[src/rtl/pipeline_hazard_ctrl_if.sv]
// Hazard-controller bundle: hazard/cache indications in, pipeline-register controls out.
// Cache handshake: ihit/dhit are single-cycle completion strobes; a data access is pending while
// dmemREN|dmemWEN is high without dhit, and the request stays asserted until its dhit cycle.
interface pipeline_hazard_ctrl_if #(
    parameter int CNT_W = 32
) ();
    logic             ihit;
    logic             dhit;
    logic             dmemREN;
    logic             dmemWEN;
    logic             idex_mem_read;
    logic [4:0]       idex_rt;
    logic [4:0]       ifid_rs;
    logic [4:0]       ifid_rt;
    logic             ifid_uses_rt;
    logic             redirect;
    logic             exmem_halt;

    logic             pc_en;
    logic             ifid_en;
    logic             ifid_flush;
    logic             idex_en;
    logic             idex_flush;
    logic             idex_freeze;
    logic             exmem_en;
    logic             exmem_flush;
    logic             memwb_en;
    logic             halted;
    logic [CNT_W-1:0] stall_cycles;
    logic [1:0]       dbg_state;

    modport slave (
        input  ihit, dhit, dmemREN, dmemWEN, idex_mem_read, idex_rt, ifid_rs, ifid_rt,
               ifid_uses_rt, redirect, exmem_halt,
        output pc_en, ifid_en, ifid_flush, idex_en, idex_flush, idex_freeze, exmem_en,
               exmem_flush, memwb_en, halted, stall_cycles, dbg_state
    );

    modport master (
        output ihit, dhit, dmemREN, dmemWEN, idex_mem_read, idex_rt, ifid_rs, ifid_rt,
               ifid_uses_rt, redirect, exmem_halt,
        input  pc_en, ifid_en, ifid_flush, idex_en, idex_flush, idex_freeze, exmem_en,
               exmem_flush, memwb_en, halted, stall_cycles, dbg_state
    );
endinterface

[src/rtl/pipeline_hazard_ctrl.sv]
// Stall/flush sequencer for the 5-stage pipeline: load-use, cache waits, redirects, halt drain,
// plus a saturating count of hazard stall cycles. FSM state is visible on bus.dbg_state.
module pipeline_hazard_ctrl #(
    parameter int CNT_W     = 32,
    parameter int DRAIN_CYC = 2
) (
    input  logic                   CLK,
    input  logic                   nRST,
    pipeline_hazard_ctrl_if.slave  bus
);
    localparam int DW = (DRAIN_CYC > 1) ? $clog2(DRAIN_CYC) : 1;

    typedef enum logic [1:0] {RUN, DWAIT, DRAIN, HALTED} state_e;

    state_e           state_q, state_d;
    logic [DW-1:0]    drain_q, drain_d;
    logic [CNT_W-1:0] stall_q, stall_d;

    logic dpend, luse, stall_evt;
    logic pc_en, ifid_en, ifid_flush, idex_en, idex_flush, idex_freeze;
    logic exmem_en, exmem_flush, memwb_en, halted;

    assign dpend = (bus.dmemREN | bus.dmemWEN) & ~bus.dhit;
    assign luse  = bus.idex_mem_read & (bus.idex_rt != 5'd0) &
                   ((bus.idex_rt == bus.ifid_rs) | (bus.ifid_uses_rt & (bus.idex_rt == bus.ifid_rt)));

    always_comb begin
        state_d     = state_q;
        drain_d     = drain_q;
        stall_evt   = 1'b0;
        pc_en       = 1'b0;
        ifid_en     = 1'b0;
        ifid_flush  = 1'b0;
        idex_en     = 1'b0;
        idex_flush  = 1'b0;
        idex_freeze = 1'b0;
        exmem_en    = 1'b0;
        exmem_flush = 1'b0;
        memwb_en    = 1'b0;
        halted      = 1'b0;
        case (state_q)
            RUN: begin
                if (dpend) begin
                    idex_freeze = 1'b1;
                    stall_evt   = 1'b1;
                    state_d     = DWAIT;
                end else if (bus.exmem_halt) begin
                    ifid_flush  = 1'b1;
                    idex_flush  = 1'b1;
                    exmem_flush = 1'b1;
                    memwb_en    = 1'b1;
                    drain_d     = DW'(DRAIN_CYC - 1);
                    state_d     = DRAIN;
                end else if (bus.redirect & bus.ihit) begin
                    // The load-use victim is on the wrong path, so the redirect flush wins.
                    pc_en      = 1'b1;
                    ifid_flush = 1'b1;
                    idex_flush = 1'b1;
                    exmem_en   = 1'b1;
                    memwb_en   = 1'b1;
                    stall_evt  = 1'b1;
                end else if (luse) begin
                    idex_flush = 1'b1;
                    exmem_en   = 1'b1;
                    memwb_en   = 1'b1;
                    stall_evt  = 1'b1;
                end else if (~bus.ihit) begin
                    ifid_flush = 1'b1;
                    idex_en    = 1'b1;
                    exmem_en   = 1'b1;
                    memwb_en   = 1'b1;
                    stall_evt  = 1'b1;
                end else begin
                    pc_en    = 1'b1;
                    ifid_en  = 1'b1;
                    idex_en  = 1'b1;
                    exmem_en = 1'b1;
                    memwb_en = 1'b1;
                end
            end
            DWAIT: begin
                if (dpend) begin
                    idex_freeze = 1'b1;
                    stall_evt   = 1'b1;
                end else begin
                    pc_en    = 1'b1;
                    ifid_en  = 1'b1;
                    idex_en  = 1'b1;
                    exmem_en = 1'b1;
                    memwb_en = 1'b1;
                    state_d  = RUN;
                end
            end
            DRAIN: begin
                ifid_flush  = 1'b1;
                idex_flush  = 1'b1;
                exmem_flush = 1'b1;
                memwb_en    = 1'b1;
                if (drain_q == '0) state_d = HALTED;
                else               drain_d = drain_q - DW'(1);
            end
            HALTED: halted = 1'b1;
            default: state_d = RUN;
        endcase
        if (!nRST) begin
            stall_evt   = 1'b0;
            pc_en       = 1'b0;
            ifid_en     = 1'b0;
            ifid_flush  = 1'b1;
            idex_en     = 1'b0;
            idex_flush  = 1'b1;
            idex_freeze = 1'b0;
            exmem_en    = 1'b0;
            exmem_flush = 1'b1;
            memwb_en    = 1'b0;
            halted      = 1'b0;
        end
    end

    assign stall_d = (stall_evt && !(&stall_q)) ? stall_q + CNT_W'(1) : stall_q;

    always_ff @(posedge CLK) begin
        if (!nRST) begin
            state_q <= RUN;
            drain_q <= '0;
            stall_q <= '0;
        end else begin
            state_q <= state_d;
            drain_q <= drain_d;
            stall_q <= stall_d;
        end
    end

    assign bus.pc_en        = pc_en;
    assign bus.ifid_en      = ifid_en;
    assign bus.ifid_flush   = ifid_flush;
    assign bus.idex_en      = idex_en;
    assign bus.idex_flush   = idex_flush;
    assign bus.idex_freeze  = idex_freeze;
    assign bus.exmem_en     = exmem_en;
    assign bus.exmem_flush  = exmem_flush;
    assign bus.memwb_en     = memwb_en;
    assign bus.halted       = halted;
    assign bus.stall_cycles = stall_q;
    assign bus.dbg_state    = state_q;
endmodule
[src/flat_wrapper.sv]
// flat-port wrapper written by rule: the top's interface ports become plain ports
module pipeline_hazard_ctrl_flat 
#(
    parameter int CNT_W     = 32,
    parameter int DRAIN_CYC = 2
)
  (CLK, nRST, bus_ihit, bus_dhit, bus_dmemREN, bus_dmemWEN, bus_idex_mem_read, bus_idex_rt, bus_ifid_rs, bus_ifid_rt, bus_ifid_uses_rt, bus_redirect, bus_exmem_halt, bus_pc_en, bus_ifid_en, bus_ifid_flush, bus_idex_en, bus_idex_flush, bus_idex_freeze, bus_exmem_en, bus_exmem_flush, bus_memwb_en, bus_halted, bus_stall_cycles, bus_dbg_state);
  pipeline_hazard_ctrl_if #(.CNT_W(CNT_W)) bus_i ();
  input  logic CLK;
  input  logic nRST;
  input wire logic [$bits(bus_i.ihit)-1:0] bus_ihit;
  input wire logic [$bits(bus_i.dhit)-1:0] bus_dhit;
  input wire logic [$bits(bus_i.dmemREN)-1:0] bus_dmemREN;
  input wire logic [$bits(bus_i.dmemWEN)-1:0] bus_dmemWEN;
  input wire logic [$bits(bus_i.idex_mem_read)-1:0] bus_idex_mem_read;
  input wire logic [$bits(bus_i.idex_rt)-1:0] bus_idex_rt;
  input wire logic [$bits(bus_i.ifid_rs)-1:0] bus_ifid_rs;
  input wire logic [$bits(bus_i.ifid_rt)-1:0] bus_ifid_rt;
  input wire logic [$bits(bus_i.ifid_uses_rt)-1:0] bus_ifid_uses_rt;
  input wire logic [$bits(bus_i.redirect)-1:0] bus_redirect;
  input wire logic [$bits(bus_i.exmem_halt)-1:0] bus_exmem_halt;
  output wire logic [$bits(bus_i.pc_en)-1:0] bus_pc_en;
  output wire logic [$bits(bus_i.ifid_en)-1:0] bus_ifid_en;
  output wire logic [$bits(bus_i.ifid_flush)-1:0] bus_ifid_flush;
  output wire logic [$bits(bus_i.idex_en)-1:0] bus_idex_en;
  output wire logic [$bits(bus_i.idex_flush)-1:0] bus_idex_flush;
  output wire logic [$bits(bus_i.idex_freeze)-1:0] bus_idex_freeze;
  output wire logic [$bits(bus_i.exmem_en)-1:0] bus_exmem_en;
  output wire logic [$bits(bus_i.exmem_flush)-1:0] bus_exmem_flush;
  output wire logic [$bits(bus_i.memwb_en)-1:0] bus_memwb_en;
  output wire logic [$bits(bus_i.halted)-1:0] bus_halted;
  output wire logic [$bits(bus_i.stall_cycles)-1:0] bus_stall_cycles;
  output wire logic [$bits(bus_i.dbg_state)-1:0] bus_dbg_state;
  assign bus_i.ihit = bus_ihit;
  assign bus_i.dhit = bus_dhit;
  assign bus_i.dmemREN = bus_dmemREN;
  assign bus_i.dmemWEN = bus_dmemWEN;
  assign bus_i.idex_mem_read = bus_idex_mem_read;
  assign bus_i.idex_rt = bus_idex_rt;
  assign bus_i.ifid_rs = bus_ifid_rs;
  assign bus_i.ifid_rt = bus_ifid_rt;
  assign bus_i.ifid_uses_rt = bus_ifid_uses_rt;
  assign bus_i.redirect = bus_redirect;
  assign bus_i.exmem_halt = bus_exmem_halt;
  assign bus_pc_en = bus_i.pc_en;
  assign bus_ifid_en = bus_i.ifid_en;
  assign bus_ifid_flush = bus_i.ifid_flush;
  assign bus_idex_en = bus_i.idex_en;
  assign bus_idex_flush = bus_i.idex_flush;
  assign bus_idex_freeze = bus_i.idex_freeze;
  assign bus_exmem_en = bus_i.exmem_en;
  assign bus_exmem_flush = bus_i.exmem_flush;
  assign bus_memwb_en = bus_i.memwb_en;
  assign bus_halted = bus_i.halted;
  assign bus_stall_cycles = bus_i.stall_cycles;
  assign bus_dbg_state = bus_i.dbg_state;
  pipeline_hazard_ctrl #(.CNT_W(CNT_W), .DRAIN_CYC(DRAIN_CYC)) u_core (.CLK(CLK), .nRST(nRST), .bus(bus_i));
endmodule
[config.mk]
export PLATFORM = asap7
export DESIGN_NAME = pipeline_hazard_ctrl_flat
export DESIGN_NICKNAME = d
export VERILOG_FILES = /design/src/rtl/pipeline_hazard_ctrl_if.sv /design/src/rtl/pipeline_hazard_ctrl.sv /design/src/flat_wrapper.sv
export SDC_FILE = /design/constraint.sdc
export NUM_CORES = 1
export LEC_CHECK = 0
export ABC_AREA = 1
export ABC_CLOCK_PERIOD_IN_PS = 520
export BUFFER_PORTS_ARGS = -buffer_cell BUFx2_ASAP7_75t_R
export CAP_MARGIN = 20
export CORE_AREA = 1 1 9.9 10.1
export CORNER = WC
export CTS_CLUSTER_SIZE = 12
export DETAILED_ROUTE_END_ITERATION = 8
export DIE_AREA = 0 0 10.9 11.1
export HOLD_SLACK_MARGIN = 3.0
export PLACE_DENSITY = 0.88
export SYNTH_ARGS = -nofsm -noshare
export SYNTH_HDL_FRONTEND = slang
export SYNTH_SLANG_ARGS = --single-unit
[constraint.sdc]
# times in ps, capacitances in fF
create_clock -name CLK -period 520 [get_ports CLK]
set_clock_uncertainty 10 [all_clocks]
set_input_delay 52 -clock CLK [delete_from_list [all_inputs] [get_ports CLK]]
set_output_delay 52 -clock CLK [all_outputs]
set_load 0.5 [all_outputs]
==> impl_metrics.tcl, run 1 <==
set metrics [dict create \
    layout.cells.non_filler 495 \
    holdPathStages 2 \
    num_rows 33 \
    cts.clk_slew.worst_paths_ps 47 \
    r2r_slack_ps 25 \
    slew_headroom_pct 39.9 \
    pre_cts_ws_ps 4.60 \
    switching_share_pct 31.1 \
    drt_wl_total_um 756 \
    timing.final.crit_share_pct 96.6 \
    n_fill_cell 439 \
    start_kind "register" \
    max-clock-path-buffers 2 \
    nets 455 \
    worstHoldStart "nRST" \
    yosys-top-cells-area "DFFHQNx1, XOR2x2, OAI21x1" \
    critPathArrivalTime_ps 440 \
    final_common_cell "BUFx2" \
    pwr-share-seq_pct 49.5 \
    yosysTopAreaCell "DFFHQNx1" \
    reg2reg_to "u_core.bus.stall_cycles[0]$_SDFFE_PN0P_" \
    coreArea_um2 78.9 \
    synthDominantCellAreaShare_pct 23.7 \
    ir_worst_vdd_mv 0.914 \
    critPathCaptureType "output port" \
    grt_max_degree 25 \
    ys_warn_count 1 \
    synth_fa_ha_area_share_pct 0 \
    rsz0062_at_grt "yes" \
    syn_avg_cell_area_um2 0.120 \
    start_util_pct 54.5 \
    dieWidth_um 10.9 \
    setup_tns_ps 0 \
    fin_ws_ps 17.9 \
    maxCapViolCount 0 \
    place.detailed.hpwl_um 620 \
    tightest_slew_ps 192 \
    max_freq_mhz 1990 \
    synthSimpleGateAreaFrac_pct 27.7 \
    critPathRequiredTime_ps 458 \
    synth-compound-area-share_pct 22.7 \
    run_status "completed" \
    drtPass1Iterations 2 \
    dieArea_um2 121 \
    via_per_inst 6.14 \
    grt_overflow 0 \
    worstRegToRegCells 11 \
    syn_area_um2 43.0 \
    final_cell_mix "BUFx2, INVx1, NAND2x1, XOR2x2, OAI21x1" \
    routed-wl-m4_um 82 \
    cts_tree "done" \
    ys_seq_elements 35 \
    worstReg2RegStart "u_core.bus.stall_cycles[4]$_SDFFE_PN0P_" \
    slowest_stage "DFFHQNx1" \
    synth_nets 384 \
    synth_comb_area_leader "simple AND/OR/NAND/NOR gates" \
    synth_cell_types 24 \
    routedLengthm2_um 274 \
    p_comb_share_pct 28.6 \
    htree_levels 2 \
    fin_crit_ps 502 \
    path_class "reg2out" \
    p_per_area_nw_per_um2 2610 \
    clock_power_share_pct 21.9 \
    cts_made_buffers 5 \
    wl_per_cell_um 1.53 \
    yosysSeqAreaShare_pct 23.7 \
    path_max_fanout 7 \
    cpMostUsedCell "INVx1" \
    hold_class "in2reg" \
    synth-async-reset-ratio_pct 0 \
    grt_pass1_vias 2970 \
    p_int_mw 0.0892 \
    num_antenna_cells 0 \
    layout-drive-gt1-share_pct 37.8 \
    syn-instance-count 359 \
    drc 0 \
    clock_latency_ps 76 \
    whs_endpoint "u_core.bus.dbg_state[0]$_SDFFE_PN0P_" \
    slew_violations 0 \
    cts_num_sinks 35 \
    numPlacedInstances 485 \
    drt_iter0_drc 58 \
    finalSetupViolCount 0 \
    leakagePower_nw 626 \
    gp_congestion 0.519 \
    topRoutingLayerUsed "M5" \
    synth-main-ff-cell "DFFHQNx1" \
    port_buffers 68 \
    power_mw 0.130 \
    io_pins 69 \
    synth_xor_area_share_pct 16.8 \
    dr_wl_m3_um 377 \
    hold_violations 0 \
    p_sw_mw 0.0405 \
    synthToLayoutAreaGrowth_pct 16.1 \
    die_y_um 11.1 \
    crit_chain "INVx2, OR3x1, NOR2x1, INVx1, AO21x1, INVx1, OA21x2, BUFx2" \
    ant_nets 0 \
    grt_pass1_wl_um 1300 \
    track_usage_pct 8.04 \
    num_vias 3037 \
    ctsRootBufferMaster "BUFx2" \
    crit_path_max_incr_delay_ps 96 \
]
-- sequential cells by signal, indices dropped and copies added, names as in the netlist --
| name | count |
|---|---|
| u_core.bus.stall_cycles | 32 |
| u_core.bus.dbg_state | 2 |
| u_core.drain_q | 1 |
-- power groups by stage --
stage / registers, mW / logic [mW] / clock network, mW
final: 0.0646 / 0.0372 / 0.0285
after global routing: 0.0646 / 0.0390 / 0.0309
after CTS: 0.0645 / 0.0371 / 0.0290
after detailed placement: 0.0676 / 0.0357 / 0
after global placement: 0.0676 / 0.0354 / 0
after floorplan: 0.0676 / 0.0279 / 0
-- cell families (layout without fill, tap and decap cells) --
family          count (synthesis)  after routing
flops                          35             35
xor+xnor                       45             45
buf+inv                        70            140
simple gates                  123            123
compound gates                 86             86
-- timing repair --
action / CTS / global route
cloned: 0 / 0
pin swaps: 1 / 0
setup buffers: 4 / 0
gates resized for setup: 1 / 3
setup endpoints to repair: 23 / 30
hold buffers: 0 / 0
-- how the worst max path moves through the flow --
stage	endpoint	start	slack [ps]	depth (start not counted)
after CTS	u_core.bus.stall_cycles[4]$_SDFFE_PN0P_	u_core.bus.stall_cycles[0]$_SDFFE_PN0P_	9	11
final	bus_idex_en	u_core.bus.dbg_state[0]$_SDFFE_PN0P_	18	8
after global placement	u_core.bus.stall_cycles[19]$_SDFFE_PN0P_	u_core.bus.stall_cycles[1]$_SDFFE_PN0P_	19	11
after detailed placement	u_core.bus.stall_cycles[3]$_SDFFE_PN0P_	u_core.bus.stall_cycles[1]$_SDFFE_PN0P_	5	11
after floorplan	u_core.bus.stall_cycles[0]$_SDFFE_PN0P_	u_core.bus.stall_cycles[0]$_SDFFE_PN0P_	30	11
after global routing	u_core.bus.stall_cycles[3]$_SDFFE_PN0P_	u_core.bus.stall_cycles[4]$_SDFFE_PN0P_	-0.3	11
-- worst max-delay path, delay by kind of cell, from the launching register on --
kind / cells / cell delay, ps
AO/OA/AOI/OAI: 2 / 77
buffers and inverters: 4 / 107
flip-flops: 1 / 96
AND/OR/NAND/NOR: 2 / 84
-- metrics by stage --
stage | hold slack, ps | utilization, % | instance area, um2
final | 10.4 | 63.3 | 50.0
after global routing | 6.75 | 63.3 | 50.0
after CTS | 7.50 | 63.2 | 49.8
after detailed placement | 90.8 | 62.2 | 49.1
after global placement | 90.4 | 62.2 | 49.1
after floorplan | 88.0 | - | 43.0
-- layer usage --
metal	vias to the layer above	GRT usage, %
M1	1262	-
M2	1597	16.1
M3	148	16.7
M4	30	4.17
M5	0	2.05
M6	0	0
M7	-	0
-- area by class of cell --
class                      count  area (um2)  area share (%)
multi-input combinational    254        28.9            57.9
sequential                    35        10.2            20.4
timing repair buffer          80        6.07            12.1
inverter                      54        2.42            4.85
tap                           66        1.92            3.85
clock buffer                   6       0.437           0.876
-- cells in the mapped netlist, types with 8 or more instances --
cell type / n
XNOR2x2: 8
BUFx2: 11
OAI21x1: 37
XOR2x2: 37
AND2x2: 9
DFFHQNx1: 35
NOR2x1: 31
OA21x2: 8
NAND2x1: 48
AOI21x1: 35
AND3x1: 13
INVx1: 52
Power figures use the tool's default switching activity.
==> run 2, diff against run 1 <==
--- a/constraint.sdc
+++ b/constraint.sdc
@@ -4,3 +4,3 @@
 set_input_delay 52 -clock CLK [delete_from_list [all_inputs] [get_ports CLK]]
 set_output_delay 52 -clock CLK [all_outputs]
-set_load 0.5 [all_outputs]
+set_load 2 [all_outputs]
==> impl_metrics.tcl, run 2 (synthesized netlist as in run 1, its figures left out) <==
set metrics [dict create \
    run_status "completed" \
    grt_overflow 0 \
    htree_levels 2 \
    ctsRootBufferMaster "BUFx2" \
    clock_latency_ps 76 \
    numPlacedInstances 485 \
    leakagePower_nw 631 \
    wl_per_cell_um 1.52 \
    coreArea_um2 78.9 \
    ant_nets 0 \
    drtPass1Iterations 2 \
    p_per_area_nw_per_um2 2650 \
    nets 458 \
    die_y_um 11.1 \
    dr_wl_m3_um 379 \
    cpMostUsedCell "INVx1" \
    pwr-share-seq_pct 48.6 \
    start_kind "register" \
    io_pins 69 \
    hold_violations 0 \
    cts_num_sinks 35 \
    num_vias 3061 \
    crit_chain "INVx2, OR3x1, NOR2x1, INVx1, AO21x1, INVx1, OA21x2, BUFx2" \
    maxCapViolCount 0 \
    switching_share_pct 31.8 \
    num_antenna_cells 0 \
    worst-path-buf-inv 4 \
    port_buffers 68 \
    final_cell_mix "BUFx2, INVx1, NAND2x1, XOR2x2, OAI21x1" \
    p_int_mw 0.0900 \
    critPathRequiredTime_ps 458 \
    start_util_pct 54.5 \
    layout.cells.non_filler 498 \
    final-seq-area_um2 10.2 \
    slew_headroom_pct 39.9 \
    cts_made_buffers 5 \
    p_sw_mw 0.0423 \
    tightest_slew_ps 192 \
    place.detailed.hpwl_um 620 \
    hold_class "in2reg" \
    routedLengthm2_um 275 \
    max-clock-path-buffers 2 \
    postLayoutCoreUtil_pct 63.6 \
    slew_violations 0 \
    worstHoldStart "nRST" \
    track_usage_pct 8.04 \
    critPathArrivalTime_ps 440 \
    gp_congestion 0.519 \
    critPathTopFamily "buffers and inverters" \
    crit_path_max_incr_delay_ps 96 \
    grt_pass1_vias 2970 \
    p_comb_share_pct 29.9 \
    postCtsHoldBufs 0 \
    path_class "reg2out" \
    timing.final.crit_share_pct 96.6 \
    critPathCaptureType "output port" \
    crit_start "u_core.bus.dbg_state[0]$_SDFFE_PN0P_" \
    dieWidth_um 10.9 \
    ir_worst_vdd_mv 0.943 \
    largest_reg_flops 32 \
    grt_pass1_wl_um 1300 \
    drt_iter0_drc 64 \
    n_fill_cell 441 \
    grt_max_degree 25 \
    final_common_cell "BUFx2" \
    fin_crit_ps 502 \
    layout-drive-gt1-share_pct 38.4 \
    via_per_inst 6.15 \
    slowest_stage "DFFHQNx1" \
    worstReg2RegStart "u_core.bus.stall_cycles[0]$_SDFFE_PN0P_" \
    num_rows 33 \
    rsz0062_at_grt "yes" \
    drc 0 \
    cts_tree "done" \
    drt_wl_total_um 759 \
    synthToLayoutAreaGrowth_pct 16.6 \
    clock_power_share_pct 21.5 \
    hold_slack_ps 10.1 \
    dieArea_um2 121 \
    multi_input_area_um2 28.9 \
    cts.clk_slew.worst_paths_ps 47 \
    path_max_fanout 6 \
    max_freq_mhz 1990 \
    finalSetupViolCount 0 \
    routed-wl-m4_um 81 \
]
## run 2: changes by cell type in the layout (fill, tap and decap cells not counted)
| cell | previous run | this run |
|---|---|---|
| BUFx2 | 82 | 85 |
| INVx1 | 50 | 49 |
| INVx2 | 4 | 5 |
## run 2: cell type report
cell class                      count  share of cell area [%]
Inverter                           54                    4.85
Sequential cell                    35                    20.3
Multi-Input combinational cell    254                    57.6
Tap cell                           66                    3.83
Clock buffer                        6                   0.872
Timing Repair Buffer               83                    12.5
## run 2: stage by stage
step | worst slack, ps | setup TNS, ps | instance area [um2] | total power, mW
after floorplan | 29.2 | 0 | 43.0 | 0.0971
after global placement | 19.0 | 0 | 49.1 | 0.104
after detailed placement | 4.60 | 0 | 49.1 | 0.105
after CTS | 9.08 | 0 | 49.8 | 0.132
after global routing | -0.329 | -0.329 | 50.2 | 0.137
final | 17.9 | 0 | 50.2 | 0.133
## run 2: path summary, 6_finish.rpt
kind	to	slack [ps]	cells past startpoint
min	u_core.bus.dbg_state[0]$_SDFFE_PN0P_	10	2
min reg2reg	u_core.bus.stall_cycles[5]$_SDFFE_PN0P_	91	3
max	bus_idex_en	18	8
max reg2reg	u_core.bus.stall_cycles[12]$_SDFFE_PN0P_	25	11
## run 2: layer usage
metal	vias to the layer above	part of all wire, %	track usage [%]
M7	-	0	0
M6	0	0	0
M5	0	2.9	2.05
M4	32	11	4.17
M3	148	50	16.7
M2	1613	36	16.1
M1	1268	-	-
## run 2: timing repair
| item | CTS | global route |
|---|---|---|
| pin swaps | 1 | 0 |
| setup buffers | 4 | 3 |
| gates resized for setup | 1 | 4 |
| hold endpoints to repair | 0 | 0 |
| setup endpoints to repair | 24 | 32 |
## run 2: power by group through the flow
stage,Combinational [mW],Clock (mW),Sequential (mW)
2_1_floorplan,0.0295,0,0.0676
3_3_place_gp,0.0369,0,0.0676
3_5_place_dp,0.0373,0,0.0676
4_1_cts,0.0387,0.0290,0.0645
5_1_grt,0.0415,0.0309,0.0646
6_report,0.0397,0.0285,0.0646
